### config.mk
export PLATFORM = asap7
export DESIGN_NAME = onehot_enc_6to4_flat
export DESIGN_NICKNAME = d
export VERILOG_FILES = /design/src/rtl/onehot_enc_6to4_pkg.sv /design/src/rtl/onehot_enc_6to4_if.sv /design/src/rtl/onehot_enc_6to4_rr_pick6.sv /design/src/rtl/onehot_enc_6to4.sv /design/src/flat_wrapper.sv
export SDC_FILE = /design/constraint.sdc
export NUM_CORES = 1
export LEC_CHECK = 0
export BUFFER_PORTS_ARGS = -buffer_cell BUFx4_ASAP7_75t_R
export CELL_PAD_IN_SITES_DETAIL_PLACEMENT = 1
export CELL_PAD_IN_SITES_GLOBAL_PLACEMENT = 1
export CORE_MARGIN = 1.2
export CORE_UTILIZATION = 49
export CORNER = TC
export DETAILED_ROUTE_END_ITERATION = 10
export PLACE_DENSITY = 0.95
export REMOVE_ABC_BUFFERS = 1
export SYNTH_ARGS = -nofsm -noshare
export SYNTH_HDL_FRONTEND = slang
export SYNTH_SLANG_ARGS = --single-unit
### constraint.sdc
# times in ps, capacitances in fF
create_clock -name clk -period 720 [get_ports clk]
set_input_delay 0 -clock clk [delete_from_list [all_inputs] [get_ports clk]]
set_output_delay 0 -clock clk [all_outputs]
set_load 1 [all_outputs]
### src/rtl/onehot_enc_6to4_pkg.sv
// Shared constants and helpers for the 6-line event encoder.
// Codes 0..5 map one-to-one onto request lines; the idle code is zero.
package enc_pkg;

  localparam int N_LINES = 6;
  localparam int CODE_W  = 4;

  localparam logic [CODE_W-1:0] CODE_IDLE = '0;

  // Round-robin successor of a line index, wrapping 5 -> 0.
  function automatic logic [2:0] wrap_inc(input logic [2:0] idx);
    return (idx == 3'd5) ? 3'd0 : idx + 3'd1;
  endfunction

endpackage

### src/rtl/onehot_enc_6to4_if.sv
// Code stream handshake: the encoder drives code/code_valid, the consumer drives code_ready.
// A code transfers on every rising edge where code_valid and code_ready are both high.
interface onehot_enc_6to4_if;
  import enc_pkg::*;

  logic [CODE_W-1:0] code;
  logic              code_valid;
  logic              code_ready;

  modport master (output code, output code_valid, input code_ready);
  modport slave  (input code, input code_valid, output code_ready);

endinterface

### src/rtl/onehot_enc_6to4_rr_pick6.sv
// Combinational round-robin picker over six pending bits.
// Returns the first set bit at or above ptr, wrapping 5 -> 0.
module rr_pick6
  import enc_pkg::*;
(
  input  logic [N_LINES-1:0] pending,
  input  logic [2:0]         ptr,
  output logic               any,
  output logic [2:0]         idx,
  output logic [N_LINES-1:0] grant_mask
);

  logic [3:0] pos;

  always_comb begin
    any = 1'b0;
    idx = 3'd0;
    pos = 4'd0;
    for (int i = 0; i < N_LINES; i++) begin
      pos = {1'b0, ptr} + 4'(i);
      if (pos >= 4'd6) pos = pos - 4'd6;
      if (!any && pending[pos[2:0]]) begin
        any = 1'b1;
        idx = pos[2:0];
      end
    end
  end

  assign grant_mask = any ? (N_LINES'(1) << idx) : '0;

endmodule

### src/rtl/onehot_enc_6to4.sv
// Six-line event encoder: sticky pending bits, round-robin grant, one code per handshake.
// Merged re-requests raise the sticky ovf flag; pending is exported for debug.
module onehot_enc_6to4
  import enc_pkg::*;
(
  input  logic                 clk,
  input  logic                 rst_n,
  input  logic                 en,
  input  logic [N_LINES-1:0]   req,
  input  logic                 clr_ovf,
  output logic [N_LINES-1:0]   pending,
  output logic                 ovf,
  onehot_enc_6to4_if.master    bus
);

  logic [2:0]         ptr;
  logic               pick_any;
  logic [2:0]         pick_idx;
  logic [N_LINES-1:0] pick_mask;

  logic               slot_free;
  logic               grant;
  logic [N_LINES-1:0] clear_mask;
  logic [N_LINES-1:0] pending_next;
  logic               ovf_set;

  rr_pick6 u_pick (
    .pending    (pending),
    .ptr        (ptr),
    .any        (pick_any),
    .idx        (pick_idx),
    .grant_mask (pick_mask)
  );

  // Slot is free when empty or being drained this cycle.
  always_comb begin
    slot_free    = !bus.code_valid || bus.code_ready;
    grant        = slot_free && en && pick_any;
    clear_mask   = grant ? pick_mask : '0;
    pending_next = pending;
    ovf_set      = 1'b0;
    if (en) begin
      pending_next = (pending & ~clear_mask) | req;
      // A re-request on the bit being granted is a fresh event, not an overflow.
      ovf_set      = |(req & pending & ~clear_mask);
    end
  end

  always_ff @(posedge clk or negedge rst_n) begin
    if (!rst_n) begin
      pending        <= '0;
      ptr            <= 3'd0;
      ovf            <= 1'b0;
      bus.code       <= CODE_IDLE;
      bus.code_valid <= 1'b0;
    end else begin
      pending <= pending_next;
      if (ovf_set)      ovf <= 1'b1;
      else if (clr_ovf) ovf <= 1'b0;
      if (grant) ptr <= wrap_inc(pick_idx);
      if (slot_free) begin
        if (grant) begin
          bus.code       <= {1'b0, pick_idx};
          bus.code_valid <= 1'b1;
        end else begin
          bus.code       <= CODE_IDLE;
          bus.code_valid <= 1'b0;
        end
      end
    end
  end

endmodule

### src/flat_wrapper.sv
// flat-port wrapper written by rule: the top's interface ports become plain ports
module onehot_enc_6to4_flat import enc_pkg::*;
  (clk, rst_n, en, req, clr_ovf, pending, ovf, bus_code, bus_code_valid, bus_code_ready);
  onehot_enc_6to4_if bus_i ();
  input  logic clk;
  input  logic rst_n;
  input  logic en;
  input  logic [N_LINES-1:0] req;
  input  logic clr_ovf;
  output logic [N_LINES-1:0] pending;
  output logic ovf;
  output wire logic [$bits(bus_i.code)-1:0] bus_code;
  output wire logic [$bits(bus_i.code_valid)-1:0] bus_code_valid;
  input wire logic [$bits(bus_i.code_ready)-1:0] bus_code_ready;
  assign bus_code = bus_i.code;
  assign bus_code_valid = bus_i.code_valid;
  assign bus_i.code_ready = bus_code_ready;
  onehot_enc_6to4 u_core (.clk(clk), .rst_n(rst_n), .en(en), .req(req), .clr_ovf(clr_ovf), .pending(pending), .ovf(ovf), .bus(bus_i));
endmodule
==> impl_metrics.tcl <==
set metrics [dict create \
    critPathMaxFanout 25 \
    rsz0062_at_grt "no" \
    n_antenna_cell 0 \
    cpPeakStageDelay_ps 145 \
    r2r-start "u_core.ptr[0]" \
    worstReg2RegEnd "u_core.ovf" \
    synth.avg_cell_area_um2 0.126 \
    root_buffer "BUFx2" \
    ant_nets 0 \
    final_common_cell "BUFx2" \
    cts_sinks 14 \
    grt_pass1_wl_mm 1.03 \
    gp_congestion 0.530 \
    hold_class "input port to register" \
    ir_worst_vdd_mv 3.36 \
    drtPass1Iterations 3 \
    wl_um 668 \
    clock-skew-final_ps 3.10 \
    cp_cell_sequence "INVx1, AND3x1, OR3x1, AO21x1, OR4x1, OR3x1, NAND2x1, OA31x2, AO222x2, OA31x2" \
    grt_overflow_total 0 \
    ys_warn_count 1 \
    startpoint "u_core.ptr[0]" \
    vias 2016 \
    relSlewSlack 0.368 \
    setup_viol 0 \
    ys_top_cells_by_area "DFFASRHQNx1, NOR2x1, AND2x2" \
    cts_max_level 1 \
    synth.distinct_cells 41 \
    finalSetupTns_ps 0 \
    route.detailed.drc 0 \
    worstPathRequired_ps 748 \
    hold_start "bus_code_ready" \
    dieWidth_um 9.00 \
    post_cts_resized 0 \
    worstSetupEndpointType "register" \
    synth_top_cell_by_area "DFFASRHQNx1" \
    synth_top_area_frac 0.249 \
    fmax_mhz 1780 \
    nFillCells 326 \
    die-area_um2 80.9 \
    drive_above_1_share 0.419 \
    fp-row-count 23 \
    cts_made_buffers 3 \
    via_per_inst 7.67 \
    synth_seq_area_share 0.249 \
    drtIter0Drc 72 \
    synth_area_um2 21.3 \
    path_clk_slew_ps 25 \
    finalNetCount 230 \
    arrival_ps 590 \
    dp_hpwl_um 428 \
    ys_async_sr_fraction 1.00 \
    period_needed_ps 563 \
    max_cap_violations 0 \
    finalCoreUtilization 0.645 \
    grt_usage 0.104 \
    io_pins 23 \
    dieHeight_um 9.00 \
    start_util 0.526 \
    crit_path_start_kind "register" \
    grt_start_max_net_pins 26 \
    synth_seq_cells 14 \
    period_share 0.781 \
    p_total_mw 0.290 \
    design.core.area_um2 40.6 \
    areaGrowthSynthToFinish_pct 22.7 \
    final_cell_mix "BUFx2, BUFx4, NOR2x1, DFFASRHQNx1, TIEHIx1" \
    rr_worst_depth 10 \
    leakagePower_nw 19.7 \
    regArea_um2 5.31 \
    port_buffers 21 \
    powerDensity_mw_per_mm2 11100 \
    finalHoldViolCount 0 \
    run_status "completed" \
    cts_buffer_depth 2 \
    synth_cells 169 \
    slowest_stage "DFFASRHQNx1" \
    synth_flop_cell "DFFASRHQNx1" \
    critPathCapture "u_core.ovf" \
    tightest_slew_ps 202 \
    first_global_vias 1916 \
    cts_tree "built" \
    clock_latency_ps 43 \
    multi_input_area_um2 14.3 \
    r2r_slack_ps 157 \
    drv_slew 0 \
    critPathKind "register to register" \
    wire_per_inst_um 2.54 \
]
## worst min-delay path by stage
stage | slack, ps | depth (start not counted) | end
floorplan | -21 | 0 | u_core.bus.code[0]
global placement | 6 | 1 | u_core.bus.code_valid
detailed placement | 7 | 1 | u_core.bus.code_valid
CTS | 4 | 4 | u_core.bus.code[1]
global route | 4 | 4 | u_core.bus.code[1]
finish | 5 | 4 | u_core.bus.code[1]
## layout make-up
class	instances	area share
multi-input cells	129	0.548
flip-flops and latches	14	0.203
repair buffers	41	0.138
well taps	46	0.0513
inverters	15	0.0273
tie cells	15	0.0251
clock buffers	3	0.00836
## synth_stat cells, types with 2 or more instances
master	instances
BUFx6f	2
MAJx2	3
OR3x1	8
INVx1	13
OR2x2	6
AO22x1	3
AO21x1	13
DFFASRHQNx1	14
BUFx2	5
AO222x2	2
OA21x2	7
NOR2x1	14
AOI221x1	2
AO32x1	6
AO221x1	6
BUFx4f	2
XNOR2x2	2
NOR3x1	2
OR4x1	2
OAI21x1	3
OA211x2	2
AOI21x1	3
OA31x2	4
NAND2x1	11
AND2x2	13
AND3x1	6
## worst max-delay path, delay by kind of cell, from the launching register on
family | cells | cell delay [ps]
AOI/OAI and AO/OA | 4 | 126
buffers and inverters | 1 | 88
DFF | 1 | 145
and+or+nand+nor | 5 | 184
## power by group
part / switching [mW] / total [mW] / leakage (nW) / internal, mW
registers: 0.0215 / 0.0565 / 2.54 / 0.0349
logic: 0.118 / 0.221 / 17.0 / 0.104
clock network: 0.00745 / 0.0118 / 0.205 / 0.00433
## state kept, by name, indices dropped and copies added (netlist names)
signal	count
u_core.pending	6
u_core.bus.code_valid	1
u_core.ptr	3
u_core.bus.code	3
u_core.ovf	1
## stage by stage
step / instances / hold WS (ps) / area [um2] / setup WS, ps
2_1_floorplan: 173 / -21.2 / 21.0 / 214
3_3_place_gp: 240 / 6.09 / 24.5 / 190
3_5_place_dp: 240 / 6.64 / 24.5 / 177
4_1_cts: 263 / 4.01 / 26.2 / 173
5_1_grt: 263 / 3.83 / 26.2 / 143
6_report: 263 / 4.99 / 26.2 / 157
## what timing repair did
action                    in CTS  in global routing
setup buffers                  0                  0
hold endpoints to repair      22                  0
hold buffers                  20                  0
## cells by family after synthesis
kind of cell / share of synthesized area
AND/OR/NAND/NOR: 0.299
AO/OA/AOI/OAI: 0.332
buffers and inverters: 0.0752
flip-flops: 0.249
XOR/XNOR: 0.0232
adder cells (fa/ha/maj): 0.0185
other: 0.00410
## per-layer routing
| metal | wire length, um | global-route usage |
|---|---|---|
| M4 | 77 | 0.0308 |
| M6 | 0 | 0 |
| M2 | 226 | 0.216 |
| M5 | 18 | 0.0288 |
| M3 | 345 | 0.226 |
| M7 | 0 | 0 |
Note: power is estimated with default switching activity, not from simulation.
